--- src/rtl/semaphore_read_controller.sv ---
// Read-back path of the semaphore block: per-core read requests are arbitrated
// round-robin, one grant per cycle, and the addressed 4-bit slot is returned with a 1-cycle ack.
module semaphore_read_controller #(
   parameter int NumberOfSemaphores = 4,
   parameter int NumberOfCores      = 2,
   localparam int SemIdxWidth = (NumberOfSemaphores > 1) ? $clog2(NumberOfSemaphores) : 1
) (
   input  logic                                      SEMAPHOREREADCONTROLLER_Clk,
   input  logic                                      SEMAPHOREREADCONTROLLER_nReset,
   input  logic [NumberOfCores-1:0]                  SEMAPHOREREADCONTROLLER_Rd_req,
   input  logic [NumberOfCores*SemIdxWidth-1:0]      SEMAPHOREREADCONTROLLER_Rd_addr,
   input  logic [4*NumberOfSemaphores*NumberOfCores-1:0] SEMAPHOREREADCONTROLLER_Data_fromSemaphore,
   output logic [4*NumberOfCores-1:0]                SEMAPHOREREADCONTROLLER_Data_toCPU,
   output logic [NumberOfCores-1:0]                  SEMAPHOREREADCONTROLLER_Rd_ack,
   output logic [NumberOfCores-1:0]                  SEMAPHOREREADCONTROLLER_Busy,
   output logic [NumberOfCores-1:0]                  SEMAPHOREREADCONTROLLER_Rd_overrun,
   output logic [2*NumberOfCores-1:0]                dbg_state
);

   localparam int NS = NumberOfSemaphores;
   localparam int NC = NumberOfCores;
   localparam int SW = SemIdxWidth;
   localparam int CW = (NC > 1) ? $clog2(NC) : 1;
   localparam bit AddrCanOverflow = ((1 << SW) != NS);

   localparam logic [1:0] ST_IDLE = 2'd0;
   localparam logic [1:0] ST_WAIT = 2'd1;
   localparam logic [1:0] ST_DONE = 2'd2;

   // Handshake: a Rd_req bit is a single-cycle request, accepted only while that core
   // is IDLE or DONE; Rd_ack is the one-cycle completion that presents Data_toCPU.
   // A request seen while WAIT is dropped and flagged on Rd_overrun the next cycle.

   logic [1:0]    state    [NC];
   logic [SW-1:0] lat_addr [NC];
   logic [3:0]    data_q   [NC];
   logic [3:0]    slot_arr [NC][NS];
   logic [3:0]    slot_word[NC];
   logic [NC-1:0] overrun_q;
   logic [NC-1:0] wait_vec;
   logic [NC-1:0] grant;
   logic          grant_vld;
   logic [CW-1:0] rr_ptr;
   logic [CW-1:0] next_ptr;

   always_comb begin
      for (int c = 0; c < NC; c++) begin
         for (int s = 0; s < NS; s++) begin
            slot_arr[c][s] = SEMAPHOREREADCONTROLLER_Data_fromSemaphore[4*(c*NS+s) +: 4];
         end
      end
   end

   // Indices beyond the populated slots read as zero.
   always_comb begin
      for (int c = 0; c < NC; c++) begin
         slot_word[c] = 4'b0000;
         if (!(AddrCanOverflow && (int'(lat_addr[c]) >= NS))) begin
            slot_word[c] = slot_arr[c][lat_addr[c]];
         end
      end
   end

   always_comb begin
      wait_vec = '0;
      for (int c = 0; c < NC; c++) begin
         wait_vec[c] = (state[c] == ST_WAIT);
      end
   end

   // Scan from rr_ptr upward (mod NC); the first waiting core wins.
   always_comb begin
      grant     = '0;
      grant_vld = 1'b0;
      next_ptr  = rr_ptr;
      for (int i = 0; i < NC; i++) begin
         for (int c = 0; c < NC; c++) begin
            if (!grant_vld && wait_vec[c] && (((int'(rr_ptr) + i) % NC) == c)) begin
               grant[c]  = 1'b1;
               grant_vld = 1'b1;
               next_ptr  = CW'((c + 1) % NC);
            end
         end
      end
   end

   always_ff @(posedge SEMAPHOREREADCONTROLLER_Clk or negedge SEMAPHOREREADCONTROLLER_nReset) begin
      if (!SEMAPHOREREADCONTROLLER_nReset) begin
         rr_ptr    <= '0;
         overrun_q <= '0;
         for (int c = 0; c < NC; c++) begin
            state[c]    <= ST_IDLE;
            lat_addr[c] <= '0;
            data_q[c]   <= 4'b0000;
         end
      end else begin
         if (grant_vld) begin
            rr_ptr <= next_ptr;
         end
         for (int c = 0; c < NC; c++) begin
            overrun_q[c] <= SEMAPHOREREADCONTROLLER_Rd_req[c] && (state[c] == ST_WAIT);
            if (grant[c]) begin
               data_q[c] <= slot_word[c];
            end
            case (state[c])
               ST_IDLE, ST_DONE: begin
                  if (SEMAPHOREREADCONTROLLER_Rd_req[c]) begin
                     state[c]    <= ST_WAIT;
                     lat_addr[c] <= SEMAPHOREREADCONTROLLER_Rd_addr[c*SW +: SW];
                  end else begin
                     state[c] <= ST_IDLE;
                  end
               end
               ST_WAIT: begin
                  if (grant[c]) begin
                     state[c] <= ST_DONE;
                  end
               end
               default: state[c] <= ST_IDLE;
            endcase
         end
      end
   end

   always_comb begin
      SEMAPHOREREADCONTROLLER_Data_toCPU  = '0;
      SEMAPHOREREADCONTROLLER_Rd_ack      = '0;
      SEMAPHOREREADCONTROLLER_Busy        = '0;
      SEMAPHOREREADCONTROLLER_Rd_overrun  = overrun_q;
      dbg_state                           = '0;
      for (int c = 0; c < NC; c++) begin
         SEMAPHOREREADCONTROLLER_Data_toCPU[4*c +: 4] = data_q[c];
         SEMAPHOREREADCONTROLLER_Rd_ack[c]            = (state[c] == ST_DONE);
         SEMAPHOREREADCONTROLLER_Busy[c]              = wait_vec[c];
         dbg_state[2*c +: 2]                          = state[c];
      end
   end

endmodule

--- config.mk ---
export PLATFORM = asap7
export DESIGN_NAME = semaphore_read_controller
export DESIGN_NICKNAME = d
export VERILOG_FILES = /design/src/rtl/semaphore_read_controller.sv
export SDC_FILE = /design/constraint.sdc
export NUM_CORES = 1
export LEC_CHECK = 0
export CORE_UTILIZATION = 45
export CORNER = TC
export CTS_CLUSTER_SIZE = 24
export DETAILED_ROUTE_END_ITERATION = 8
export DONT_BUFFER_PORTS = 1
export HOLD_SLACK_MARGIN = 10.0
export PLACE_DENSITY_LB_ADDON = 0.05
export SLEW_MARGIN = 20
export SYNTH_ARGS = -nofsm -noshare
export SYNTH_HDL_FRONTEND = slang
export SYNTH_SLANG_ARGS = --single-unit
--- constraint.sdc ---
# times in ps, capacitances in fF
create_clock -name SEMAPHOREREADCONTROLLER_Clk -period 660 [get_ports SEMAPHOREREADCONTROLLER_Clk]
set_clock_uncertainty 5 [all_clocks]
set_input_delay 132 -clock SEMAPHOREREADCONTROLLER_Clk [delete_from_list [all_inputs] [get_ports SEMAPHOREREADCONTROLLER_Clk]]
set_output_delay 132 -clock SEMAPHOREREADCONTROLLER_Clk [all_outputs]
set_load 5 [all_outputs]
After elaboration in Yosys (flattened, before gate mapping)
Index checks and enable logic that the tools add are counted.
{"block": "word_totals", "reg_bits": 19, "in_bits": 40, "out_inout_bits": 18, "word_cells": 66}
{"block": "classes", "addsub": 1, "magnitude_cmp": 2, "eq_ne": 7, "n_mux": 23, "n_bitwise": 3, "n_reduce_logical": 22}
{"cell": "zero test 32 bit", "n": 2}
{"cell": "binary-select mux 4 bit (select 2 bit)", "n": 2}
{"cell": "2-to-1 mux 4 bit", "n": 4}
{"cell": "2-to-1 mux 1 bit", "n": 13}
{"cell": "logical AND 1 bit", "n": 9}
{"cell": "one-hot mux 2 bit (2 select lines)", "n": 2}
{"cell": "== test 2 bit, second input constant", "n": 3}
{"cell": "greater-or-equal comparator 3 bit, second input constant", "n": 2}
{"cell": "inverter 2 -> 3 bit", "n": 2}
{"cell": "AND reduction 2 bit", "n": 3}
{"cell": "== test 2 x 1 -> 1 bit, second input constant", "n": 2}
{"cell": "zero test 2 bit", "n": 2}
{"cell": "2-to-1 mux 2 bit", "n": 2}
{"cell": "inequality test 2 x 1 -> 1 bit, second input constant", "n": 2}
{"cell": "nonzero test 4 bit", "n": 1}
{"cell": "OR reduction 2 bit", "n": 2}
{"cell": "zero test 1 bit", "n": 3}
{"cell": "adder 1 bit, second input constant", "n": 1}
{"cell": "AND 1 bit, first input constant", "n": 1}

Logic depth before layout (Yosys ltp)
Gate-level depths: netlist of the first run.
{"block": "depth", "depth_word": 17, "depth_mapped": 6, "depth_no_buf": 4}

Least setup slack after synthesis of the first run
Ideal clock, no wire load.
{"block": "synth_path", "kind": "register to output", "start": "register state (netlist bit dbg_state[2])", "end": "output port SEMAPHOREREADCONTROLLER_Busy[1]", "t_arrival_ps": 165.5, "required_time_ps": 523.0, "slack_ps": 357.5, "path_stages_with_launch": 4, "n_path_buf": 0, "path_cell_list": "DFFASRHQNx1 > INVx2 > NAND2x1 > INVx2"}
{"block": "synth_via", "elab_chain_len": 1}
{"element": "start, declared", "line": "34", "text": "logic [1:0] state [NC];"}
{"element": "start signal, assigned by index", "line": "92", "text": "state[c] <= ST_IDLE;"}
{"element": "start signal, assigned by index", "line": "108", "text": "state[c] <= ST_WAIT;"}
{"element": "start signal, assigned by index", "line": "111", "text": "state[c] <= ST_IDLE;"}
{"element": "== test 2 x 1 -> 1 bit", "line": "67", "text": "wait_vec[c] = (state[c] == ST_WAIT);"}
{"element": "end, declared", "line": "15", "text": "output logic [NumberOfCores-1:0] SEMAPHOREREADCONTROLLER_Busy,"}
No other way between the ends.

Worst setup path after layout of the first run
Ends and elaborated chain as after synthesis.

==> impl_table.tex, run 1 <==
\begin{tabular}{lr}
\hline
Metric & Value \\
\hline
\multicolumn{2}{l}{\textbf{Run status}} \\
Outcome & finished clean \\
\multicolumn{2}{l}{\textbf{Detailed routing}} \\
Number of antenna-violating nets in the routed design & 0 \\
Number of vias per cell & around 6.2 \\
Overall routed net length & 314 um \\
First-pass iteration count of the detailed router & 2 \\
Via count & between 1000 and 1500 \\
Iteration-0 DRC Markers & 36 \\
Average wire length per cell after detail routing & about 1.6 um \\
DRC violations left & 0 \\
\multicolumn{2}{l}{\textbf{Final layout}} \\
Top library cells by usage in the layout, fill and taps aside & INVx1\_ASAP7\_75t\_R, NAND2x1\_ASAP7\_75t\_R, OA211x2\_ASAP7\_75t\_R \\
Fillers & around 220 \\
Fin nets & about 190 \\
Layout area overhead & 8.397\% \\
Fraction of layout cells with a size suffix above 1 & 0.2365 \\
Leading cell type in the layout, fill and taps excluded & INVx1\_ASAP7\_75t\_R \\
Design Area, Final & 18.44 sq um \\
Ant. Diodes & 0 \\
\multicolumn{2}{l}{\textbf{Worst setup path}} \\
Critical path, cell by cell & INVx2 > NAND2x1 > INVx2 \\
Required time worst endpoint & 523 ps \\
Element type at the critical path start & flop \\
WP data arrival & about 230 ps \\
Startpoint-to-endpoint class of the critical path & reg2out \\
Largest driver fanout on the critical path & 6 \\
Cell type with the highest occurrence count on the critical path & INVx2\_ASAP7\_75t\_R \\
Sort of element at the end of the critical path & output pin \\
Largest stage delay on the critical path & 83 ps \\
Crit-path slowest cell & DFFASRHQNx1\_ASAP7\_75t\_R \\
\multicolumn{2}{l}{\textbf{Timing}} \\
Upper clock frequency limit & $\sim$2700 MHz \\
Final-report max-slew violation count & 0 \\
Minimum period implied by the final worst setup slack & roughly 370 ps \\
Worst slew margin relative to its limit & 0.5668 \\
RSZ-0062 raised after global routing & false \\
Final setup TNS & 0 ps \\
Worst slew pin tran & approximately 140 ps \\
Final period utilization & 0.5613 \\
Total of endpoints with negative setup slack in the final report & 0 \\
Endpoints failing hold & 0 \\
\multicolumn{2}{l}{\textbf{Floorplanning}} \\
Area enclosed by the die boundary & between 60 and 70 sq um \\
Placement Rows & 22 \\
Core region area & roughly 36 sq um \\
Starting utilization of the core area & 0.4694 \\
Die extent in x & slightly above 8 um \\
I/O pin total & between 50 and 60 \\
Chip Height & 8.149 um \\
\multicolumn{2}{l}{\textbf{Clock tree}} \\
Worst-Skew Late Latency & approximately 45 ps \\
Number of resized instances in the post-cts repair step & 0 \\
Number of H-tree levels & 1 \\
CTS max path bufs & 2 \\
Clock tree root buffer cell & BUFx2\_ASAP7\_75t\_R \\
Hold-fix buffers at CTS & 0 \\
CTS tree & built \\
Number of sinks on the clock net & 19 \\
Setup fix buffers added after clock tree synthesis & 0 \\
CTS buffer count & 3 \\
Register clock-pin slew on the reported worst setup and hold paths & roughly 30 ps \\
\multicolumn{2}{l}{\textbf{Power and ir drop}} \\
Power per unit of standard cell area & between 7000 and 8000 nW/um\^{}2 \\
Maximum VDD drop & $\sim$0.0016 V \\
Lkg Pwr & roughly 11 nW \\
\multicolumn{2}{l}{\textbf{Yosys}} \\
Flops \& latches, synth & 19 \\
Syn Area/Cell & $\sim$0.13 sq um \\
Share of the yosys chip area belonging to registers & 0.4233 \\
Post-synthesis cell count & 130 \\
Post-synthesis cell type count & 18 \\
Post-synthesis instance area & 17.02 sq um \\
Yosys warnings & 1 \\
\multicolumn{2}{l}{\textbf{Worst hold path}} \\
Worst hold path type & reg2reg \\
\multicolumn{2}{l}{\textbf{Global routing}} \\
Total gr overflow & 0 \\
Number of global-route vias before repair & between 1000 and 1500 \\
Wire length of the first global-routing pass & around 500 um \\
Total global routing track utilization & 0.05804 \\
Pin count of the biggest net entering global routing & 20 \\
\multicolumn{2}{l}{\textbf{Placed design}} \\
Detailed placement HPWL & 265.9 um \\
Placer congestion estimate & around 0.48 \\
Placed cell areas & 18.15 sq um \\
Port buffer count & 0 \\
\multicolumn{2}{l}{\textbf{Run}} \\
\# Max-Cap Violations & 0 \\
\hline
\end{tabular}
-- final cells by class --
| cell class | instances | area (sq um) | share of cell area |
|---|---|---|---|
| Clock buffer | 4 | 0.2916 | 0.01581 |
| Inverter | 35 | 1.589 | 0.08617 |
| Sequential cell | 19 | 7.203 | 0.3905 |
| Tie cell | 19 | 0.8311 | 0.04506 |
| Multi-Input combinational cell | 71 | 7.246 | 0.3929 |
| Tap cell | 44 | 1.283 | 0.06957 |
-- flip-flops by register name, indices dropped and copies added, names as in the netlist --
| register | count |
|---|---|
| lat_addr | 4 |
| rr_ptr | 1 |
| SEMAPHOREREADCONTROLLER_Data_toCPU | 8 |
| SEMAPHOREREADCONTROLLER_Rd_overrun | 2 |
| dbg_state | 4 |
-- routing by layer --
layer / track usage / wire length [um]
M2: 0.1285 / 121
M3: 0.08633 / 113
M4: 0.03096 / 38
M5: 0.04808 / 40
M6: 0 / 0
M7: 0 / 0
-- stage by stage --
stage | power, mW | setup WS, ps | hold WS, ps | util | std cells
2_1_floorplan | 0.1271 | 357.5 | 49.76 | - | 148
3_3_place_gp | 0.1250 | 346.5 | 51.71 | 0.5008 | 188
3_5_place_dp | 0.1256 | 342.1 | 51.73 | 0.5008 | 188
4_1_cts | 0.1411 | 286.1 | 50.03 | 0.5089 | 192
5_1_grt | 0.1453 | 276.6 | 49.96 | 0.5089 | 192
6_report | 0.1398 | 289.6 | 49.74 | 0.5089 | 192
-- Yosys cell counts --
cell / instances / area (sq um)
INVx1_ASAP7_75t_R: 31 / 1.356
NAND2x1_ASAP7_75t_R: 22 / 1.925
OA211x2_ASAP7_75t_R: 20 / 2.333
DFFASRHQNx1_ASAP7_75t_R: 19 / 7.203
AND3x1_ASAP7_75t_R: 5 / 0.4374
AOI21x1_ASAP7_75t_R: 4 / 0.4666
INVx2_ASAP7_75t_R: 4 / 0.2333
OAI21x1_ASAP7_75t_R: 4 / 0.4666
OR4x1_ASAP7_75t_R: 4 / 0.4082
AND2x2_ASAP7_75t_R: 3 / 0.2624
BUFx12f_ASAP7_75t_R: 3 / 0.7873
OA21x2_ASAP7_75t_R: 3 / 0.3062
AO21x1_ASAP7_75t_R: 2 / 0.1750
AO32x1_ASAP7_75t_R: 2 / 0.2333
BUFx6f_ASAP7_75t_R: 1 / 0.1458
NOR2x2_ASAP7_75t_R: 1 / 0.1458
OR3x1_ASAP7_75t_R: 1 / 0.08748
TIEHIx1_ASAP7_75t_R: 1 / 0.04374
-- kinds of logic after synthesis --
kind of cell | share of synthesized area
other cells | 0.002571
compound gates | 0.2339
simple gates | 0.1919
buf+inv | 0.1482
flops | 0.4233
-- worst paths after layout --
path	start	slack [ps]	to	depth (start not counted)
max in group asynchronous	SEMAPHOREREADCONTROLLER_nReset	581	dbg_state[2]	0
worst max-delay path	dbg_state[2]	290	SEMAPHOREREADCONTROLLER_Busy[1]	3
min in group asynchronous	SEMAPHOREREADCONTROLLER_nReset	52	dbg_state[0]	0
worst min register to register	SEMAPHOREREADCONTROLLER_Data_toCPU[5]	50	SEMAPHOREREADCONTROLLER_Data_toCPU[5]	1
worst max register to register	lat_addr[0]	409	SEMAPHOREREADCONTROLLER_Data_toCPU[5]	4
worst min-delay path	SEMAPHOREREADCONTROLLER_Data_toCPU[5]	50	SEMAPHOREREADCONTROLLER_Data_toCPU[5]	1
-- critical path, delay by kind of cell, from the launching register on --
kind          cells  cell delay [ps]
flops             1               83
simple gates      1               43
buf+inv           2               61
-- power by group --
group	total, mW	switching, mW	internal [mW]
sequential	0.0620	0.0143	0.0476
combinational	0.0617	0.0396	0.0221
clock	0.0161	0.00993	0.00620
total	0.140	0.0639	0.0759
(Power assumes the default switching activity.)
==> inputs of run 2 (changes only) <==
- clock period: 660 -> 310 ps (I/O delays scaled with it)
==> run 2 against run 1 <==
Cell count is 4.2% higher. Clock power rose to 2.9 times the previous value. Clock-buffer cell count did not move. Power increased by 130%.
==> impl_table.tex, run 2 (same netlist as run 1, synthesis figures left out) <==
\begin{tabular}{lr}
\hline
Metric & Value \\
\hline
\multicolumn{2}{l}{\textbf{Timing}} \\
Final-report max-slew violation count & 0 (unchanged) \\
Minimum period implied by the final worst setup slack & around 280 ps \\
Endpoints failing hold & 0 (unchanged) \\
RSZ-0062 raised after global routing & false (unchanged) \\
PnR worst setup slack & 26.62 ps (was 289.6 ps) \\
Upper clock frequency limit & between 3000 and 4000 MHz \\
Total of endpoints with negative setup slack in the final report & 0 (unchanged) \\
Final period utilization & 0.9141 \\
Final setup TNS & 0 ps (unchanged) \\
Worst slew margin relative to its limit & 0.5645 (was 0.5668) \\
Worst slew pin tran & 139.4 ps (was 138.6 ps) \\
Hold Worst Slack & 14.51 ps (was 49.74 ps) \\
\multicolumn{2}{l}{\textbf{Final layout}} \\
Top library cells by usage in the layout, fill and taps aside & INVx1\_ASAP7\_75t\_R, NAND2x1\_ASAP7\_75t\_R, OA211x2\_ASAP7\_75t\_R (unchanged) \\
Area taken by flip-flops and latches & 7.203 sq um (unchanged) \\
Fraction of layout cells with a size suffix above 1 & 0.2756 (was 0.2365) \\
Design Area, Final & 19.20 sq um (was 18.44 sq um) \\
Layout area overhead & 12.85\% (was 8.397\%) \\
Final standard cell utilization of the core & 0.5298 (was 0.5089) \\
Fillers & 217 (was 215) \\
Number of flip-flops in the largest register & 8 (unchanged) \\
Combined area of the multi-input logic cells & 7.246 sq um (unchanged) \\
Ant. Diodes & 0 (unchanged) \\
Leading cell type in the layout, fill and taps excluded & INVx1\_ASAP7\_75t\_R (unchanged) \\
Fin nets & 197 (was 189) \\
\multicolumn{2}{l}{\textbf{Power and ir drop}} \\
Internal power & 0.1751 mW (was 0.07594 mW) \\
Power per unit of standard cell area & 16400 nW/um\^{}2 (was 7581 nW/um\^{}2) \\
Clock power share & 0.146 (was 0.115) \\
Power share of the sequential group & 0.404 (was 0.443) \\
Fraction of power spent switching nets & 0.4439 (was 0.4569) \\
Logic pwr share & 0.451 (was 0.442) \\
Lkg Pwr & 11.43 nW (was 10.51 nW) \\
Maximum VDD drop & 0.003561 V (was 0.001626 V) \\
Switching power summed over all nets & 0.1398 mW (was 0.06388 mW) \\
\multicolumn{2}{l}{\textbf{Placed design}} \\
Port buffer count & 0 (unchanged) \\
Placer congestion estimate & 0.4736 (was 0.4770) \\
Pre-CTS setup slack & 63.17 ps (was 342.1 ps) \\
Placed cell areas & 18.24 sq um (was 18.15 sq um) \\
Detailed placement HPWL & 271.5 um (was 265.9 um) \\
\multicolumn{2}{l}{\textbf{Clock tree}} \\
Number of H-tree levels & 1 (unchanged) \\
CTS max path bufs & 2 (unchanged) \\
CTS tree & built (unchanged) \\
CTS buffer count & 3 (unchanged) \\
Worst-Skew Late Latency & 46 ps (was 45 ps) \\
Register clock-pin slew on the reported worst setup and hold paths & 33 ps (was 30 ps) \\
Number of resized instances in the post-cts repair step & 0 (unchanged) \\
Number of sinks on the clock net & 19 (unchanged) \\
Clock tree root buffer cell & BUFx2\_ASAP7\_75t\_R (unchanged) \\
\multicolumn{2}{l}{\textbf{Floorplanning}} \\
Placement Rows & 22 (unchanged) \\
Die extent in x & 8.149 um (unchanged) \\
I/O pin total & 58 (unchanged) \\
Chip Height & 8.149 um (unchanged) \\
Core region area & 36.25 sq um (unchanged) \\
Starting utilization of the core area & 0.4694 (unchanged) \\
Area enclosed by the die boundary & 66.41 sq um (unchanged) \\
\multicolumn{2}{l}{\textbf{Detailed routing}} \\
Number of antenna-violating nets in the routed design & 0 (unchanged) \\
Via count & 1200 (was 1194) \\
DRC violations left & 0 (unchanged) \\
Average wire length per cell after detail routing & 1.645 um (was 1.635 um) \\
First-pass iteration count of the detailed router & 2 (unchanged) \\
Iteration-0 DRC Markers & 34 (was 36) \\
Number of vias per cell & 6.000 (was 6.219) \\
Overall routed net length & 329 um (was 314 um) \\
\multicolumn{2}{l}{\textbf{Worst setup path}} \\
Startpoint-to-endpoint class of the critical path & reg2out (unchanged) \\
FF-to-FF setup slack & 64 ps (was 409 ps) \\
Sort of element at the end of the critical path & output pin (unchanged) \\
Crit Reg-Reg Endpoint & SEMAPHOREREADCONTROLLER\_Data\_toCPU[1] (was SEMAPHOREREADCONTROLLER\_Data\_toCPU[5]) \\
Worst flop-to-flop path startpoint & dbg\_state[0] (was lat\_addr[0]) \\
WP data arrival & 216 ps (was 233 ps) \\
Cells on worst reg2reg path & 4 (unchanged) \\
Required time worst endpoint & 243 ps (was 523 ps) \\
Largest driver fanout on the critical path & 6 (unchanged) \\
Element type at the critical path start & flop (unchanged) \\
\multicolumn{2}{l}{\textbf{Run}} \\
\# Max-Cap Violations & 0 (unchanged) \\
\multicolumn{2}{l}{\textbf{Run status}} \\
Outcome & finished clean (unchanged) \\
\multicolumn{2}{l}{\textbf{Global routing}} \\
Total global routing track utilization & 0.06210 (was 0.05804) \\
Pin count of the biggest net entering global routing & 20 (unchanged) \\
Wire length of the first global-routing pass & 515 um (was 497 um) \\
Number of global-route vias before repair & 1168 (was 1199) \\
Total gr overflow & 0 (unchanged) \\
\multicolumn{2}{l}{\textbf{Worst hold path}} \\
Worst hold path type & in2async (was reg2reg) \\
\hline
\end{tabular}
[run 2: cell count changes in the layout (fill, tap and decap cells not counted)]
cell                previous run  this run
BUFx2_ASAP7_75t_R              4         8
BUFx10_ASAP7_75t_R             0         1
BUFx3_ASAP7_75t_R              0         3
[run 2: critical path: stages, from the launching register on]
cell	delay [ps]
DFFASRHQNx1_ASAP7_75t_R	72
INVx2_ASAP7_75t_R	25
NAND2x1_ASAP7_75t_R	41
INVx2_ASAP7_75t_R	30
[run 2: timing repair]
action	in CTS	in global routing
setup buffers	0	2
endpoints found under the hold margin	25	0
endpoints found under the setup margin	0	1
hold buffers	5	0
[run 2: layout make-up]
| type | count | area share |
|---|---|---|
| Multi-Input combinational cell | 71 | 0.3774 |
| Sequential cell | 19 | 0.3751 |
| Inverter | 35 | 0.08276 |
| Tap cell | 44 | 0.06682 |
| Tie cell | 19 | 0.04328 |
| Timing Repair Buffer | 8 | 0.03265 |
| Clock buffer | 4 | 0.02202 |
[run 2: routing by layer]
metal | up-vias | wire length (um) | track usage
M5 | 0 | 43 | 0.05588
M1 | 455 | - | -
M3 | 83 | 128 | 0.09209
M4 | 42 | 42 | 0.03529
M7 | - | 0 | 0
M2 | 620 | 115 | 0.1320
M6 | 0 | 0 | 0
[run 2: power groups by stage]
| stage | combinational (mW) | clock [mW] | sequential (mW) |
|---|---|---|---|
| floorplan | 0.147 | 0 | 0.123 |
| global placement | 0.137 | 0 | 0.130 |
| detailed placement | 0.138 | 0 | 0.131 |
| CTS | 0.141 | 0.0473 | 0.128 |
| global route | 0.149 | 0.0499 | 0.130 |
| finish | 0.142 | 0.0459 | 0.127 |
[run 2: worst max-delay path by stage]
stage                             from  cells past startpoint                                    end  slack [ps]
after global placement    dbg_state[0]                      4  SEMAPHOREREADCONTROLLER_Data_toCPU[1]          66
after global routing      dbg_state[2]                      3        SEMAPHOREREADCONTROLLER_Busy[1]          13
after detailed placement  dbg_state[2]                      3        SEMAPHOREREADCONTROLLER_Busy[1]          63
after CTS                 dbg_state[2]                      3        SEMAPHOREREADCONTROLLER_Busy[1]           5
after floorplan           dbg_state[2]                      3        SEMAPHOREREADCONTROLLER_Busy[1]          77
final                     dbg_state[2]                      3        SEMAPHOREREADCONTROLLER_Busy[1]          27
[run 2: stage by stage]
step                      instances  power (mW)
after floorplan                 148      0.2706
after global placement          189      0.2673
after detailed placement        189      0.2689
after CTS                       198      0.3164
after global routing            200      0.3286
final                           200      0.3149
==> inputs of run 3 (changes only) <==
- CAP_MARGIN: default -> 20
- GPL_TIMING_DRIVEN: default -> 0
==> run 3 against run 2 <==
Clock-buffer cell count stayed put. Register-to-register slack hardly changed. Sequential cell count stayed put. Design area is 3.9% higher. Critical path type unchanged. Highest routed layer unchanged.
==> impl_table.tex, run 3 (same netlist as run 1, synthesis figures left out) <==
\begin{tabular}{lr}
\hline
Metric & Value \\
\hline
\multicolumn{2}{l}{\textbf{Timing}} \\
Final setup TNS & 0 ps (unchanged) \\
Worst slew pin tran & 82.57 ps (was 139.4 ps) \\
Final period utilization & 0.9399 (was 0.9141) \\
Minimum period implied by the final worst setup slack & 291.4 ps (was 283.4 ps) \\
Upper clock frequency limit & 3432 MHz (was 3529 MHz) \\
Endpoints failing hold & 0 (unchanged) \\
Hold Worst Slack & 14.35 ps (was 14.51 ps) \\
Final-report max-slew violation count & 0 (unchanged) \\
Worst slew margin relative to its limit & 0.7420 (was 0.5645) \\
Total of endpoints with negative setup slack in the final report & 0 (unchanged) \\
RSZ-0062 raised after global routing & false (unchanged) \\
\multicolumn{2}{l}{\textbf{Power and ir drop}} \\
Clock power share & 0.140 (was 0.146) \\
Maximum VDD drop & 0.003904 V (was 0.003561 V) \\
Logic pwr share & 0.485 (was 0.451) \\
Switching power summed over all nets & 0.1433 mW (was 0.1398 mW) \\
Power share of the sequential group & 0.375 (was 0.404) \\
Lkg Pwr & 12.72 nW (was 11.43 nW) \\
Fraction of power spent switching nets & 0.4346 (was 0.4439) \\
Power per unit of standard cell area & 16510 nW/um\^{}2 (was 16400 nW/um\^{}2) \\
Internal power & 0.1864 mW (was 0.1751 mW) \\
\multicolumn{2}{l}{\textbf{Global routing}} \\
Number of global-route vias before repair & 1203 (was 1168) \\
Pin count of the biggest net entering global routing & 20 (unchanged) \\
Wire length of the first global-routing pass & 528 um (was 515 um) \\
Total global routing track utilization & 0.06277 (was 0.06210) \\
Total gr overflow & 0 (unchanged) \\
\multicolumn{2}{l}{\textbf{Clock tree}} \\
Number of sinks on the clock net & 19 (unchanged) \\
CTS buffer count & 3 (unchanged) \\
Worst-Skew Late Latency & 47 ps (was 46 ps) \\
Clock tree root buffer cell & BUFx2\_ASAP7\_75t\_R (unchanged) \\
CTS max path bufs & 2 (unchanged) \\
Register clock-pin slew on the reported worst setup and hold paths & 34 ps (was 33 ps) \\
Number of H-tree levels & 1 (unchanged) \\
CTS tree & built (unchanged) \\
\multicolumn{2}{l}{\textbf{Detailed routing}} \\
Via count & 1202 (was 1200) \\
Average wire length per cell after detail routing & 1.653 um (was 1.645 um) \\
Number of vias per cell & 5.950 (was 6.000) \\
Overall routed net length & 334 um (was 329 um) \\
Iteration-0 DRC Markers & 29 (was 34) \\
DRC violations left & 0 (unchanged) \\
First-pass iteration count of the detailed router & 3 (was 2) \\
Number of antenna-violating nets in the routed design & 0 (unchanged) \\
\multicolumn{2}{l}{\textbf{Placed design}} \\
Number of placed instances with taps included & 192 (was 189) \\
Detailed placement HPWL & 277.4 um (was 271.5 um) \\
Placer congestion estimate & 0.4850 (was 0.4736) \\
Port buffer count & 0 (unchanged) \\
\multicolumn{2}{l}{\textbf{Floorplanning}} \\
Die extent in x & 8.149 um (unchanged) \\
I/O pin total & 58 (unchanged) \\
Chip Height & 8.149 um (unchanged) \\
Core region area & 36.25 sq um (unchanged) \\
Placement Rows & 22 (unchanged) \\
Starting utilization of the core area & 0.4694 (unchanged) \\
Area enclosed by the die boundary & 66.41 sq um (unchanged) \\
\multicolumn{2}{l}{\textbf{Worst setup path}} \\
Startpoint-to-endpoint class of the critical path & reg2out (unchanged) \\
Largest driver fanout on the critical path & 6 (unchanged) \\
Required time worst endpoint & 243 ps (about the same) \\
Sort of element at the end of the critical path & output pin (unchanged) \\
WP data arrival & 224 ps (was 216 ps) \\
Element type at the critical path start & flop (unchanged) \\
\multicolumn{2}{l}{\textbf{Final layout}} \\
Ant. Diodes & 0 (unchanged) \\
Top library cells by usage in the layout, fill and taps aside & INVx1\_ASAP7\_75t\_R, NAND2x1\_ASAP7\_75t\_R, OA211x2\_ASAP7\_75t\_R (unchanged) \\
Layout area overhead & 17.31\% (was 12.85\%) \\
Number of flip-flops in the largest register & 8 (unchanged) \\
Fraction of layout cells with a size suffix above 1 & 0.2848 (was 0.2756) \\
Area taken by flip-flops and latches & 7.203 sq um (unchanged) \\
Fin nets & 199 (was 197) \\
Fillers & 212 (was 217) \\
Combined area of the multi-input logic cells & 7.246 sq um (unchanged) \\
Final std cells w/o fill & 202 (was 200) \\
Leading cell type in the layout, fill and taps excluded & INVx1\_ASAP7\_75t\_R (unchanged) \\
\multicolumn{2}{l}{\textbf{Run}} \\
\# Max-Cap Violations & 0 (unchanged) \\
\multicolumn{2}{l}{\textbf{Worst hold path}} \\
Worst hold path type & in2async (unchanged) \\
\multicolumn{2}{l}{\textbf{Run status}} \\
Outcome & finished clean (unchanged) \\
\hline
\end{tabular}
==> run 3: cell types whose count changed in the layout (fill, tap and decap cells not counted) <==
cell	change
BUFx12f_ASAP7_75t_R	+3
BUFx3_ASAP7_75t_R	-2
BUFx6f_ASAP7_75t_R	+1
==> run 3: area by class of cell <==
class,instances,share of cell area
multi-input combinational,71,0.3630
sequential,19,0.3608
inverter,35,0.07962
tap,44,0.06428
buffer,4,0.04675
tie,19,0.04164
timing repair buffer,6,0.02264
clock buffer,4,0.02118
==> run 3: final timing paths <==
| path | start | slack [ps] | endpoint | depth (start not counted) |
|---|---|---|---|---|
| max | dbg_state[2] | 19 | SEMAPHOREREADCONTROLLER_Busy[1] | 3 |
| min | SEMAPHOREREADCONTROLLER_nReset | 14 | SEMAPHOREREADCONTROLLER_Rd_overrun[0] | 1 |
| max reg2reg | dbg_state[0] | 64 | SEMAPHOREREADCONTROLLER_Data_toCPU[0] | 4 |
| min reg2reg | SEMAPHOREREADCONTROLLER_Data_toCPU[6] | 50 | SEMAPHOREREADCONTROLLER_Data_toCPU[6] | 1 |
| max in group asynchronous | SEMAPHOREREADCONTROLLER_nReset | 263 | lat_addr[2] | 1 |
| min in group SEMAPHOREREADCONTROLLER_Clk | SEMAPHOREREADCONTROLLER_Rd_req[1] | 18 | lat_addr[1] | 2 |
==> run 3: power groups by stage <==
stage	Sequential (mW)	Combinational, mW	Clock [mW]
after floorplan	0.123	0.147	0
after global placement	0.126	0.156	0
after detailed placement	0.127	0.157	0
after CTS	0.125	0.160	0.0467
after global routing	0.126	0.168	0.0487
final	0.124	0.160	0.0462
==> run 3: stage by stage <==
stage / utilization / worst slack, ps / area [sq um] / total power, mW
2_1_floorplan: - / 77.46 / 17.80 / 0.2706
3_3_place_gp: 0.5265 / 60.21 / 19.09 / 0.2817
3_5_place_dp: 0.5265 / 58.62 / 19.09 / 0.2840
4_1_cts: 0.5483 / 1.181 / 19.87 / 0.3309
5_1_grt: 0.5507 / 5.687 / 19.96 / 0.3425
6_report: 0.5507 / 18.63 / 19.96 / 0.3296
==> run 3: what timing repair did <==
| item | 4_1_cts | 5_1_grt |
|---|---|---|
| endpoints found under the setup margin | 0 | 1 |
| setup buffers | 0 | 1 |
| hold buffers | 5 | 0 |
| endpoints found under the hold margin | 25 | 0 |
| gates resized for setup | 0 | 0 |
==> run 3: metal layers <==
| layer | wire [um] | GRT usage | up-vias |
|---|---|---|---|
| M1 | - | - | 459 |
| M2 | 123 | 0.1356 | 622 |
| M3 | 131 | 0.09448 | 84 |
| M4 | 35 | 0.03715 | 37 |
| M5 | 44 | 0.05068 | 0 |
| M6 | 0 | 0 | 0 |
| M7 | 0 | 0 | - |
==> run 3: worst max-delay path: stages (launching register included) <==
cell and delay (ps):
DFFASRHQNx1_ASAP7_75t_R 76, INVx2_ASAP7_75t_R 27, NAND2x1_ASAP7_75t_R 43, INVx2_ASAP7_75t_R 31
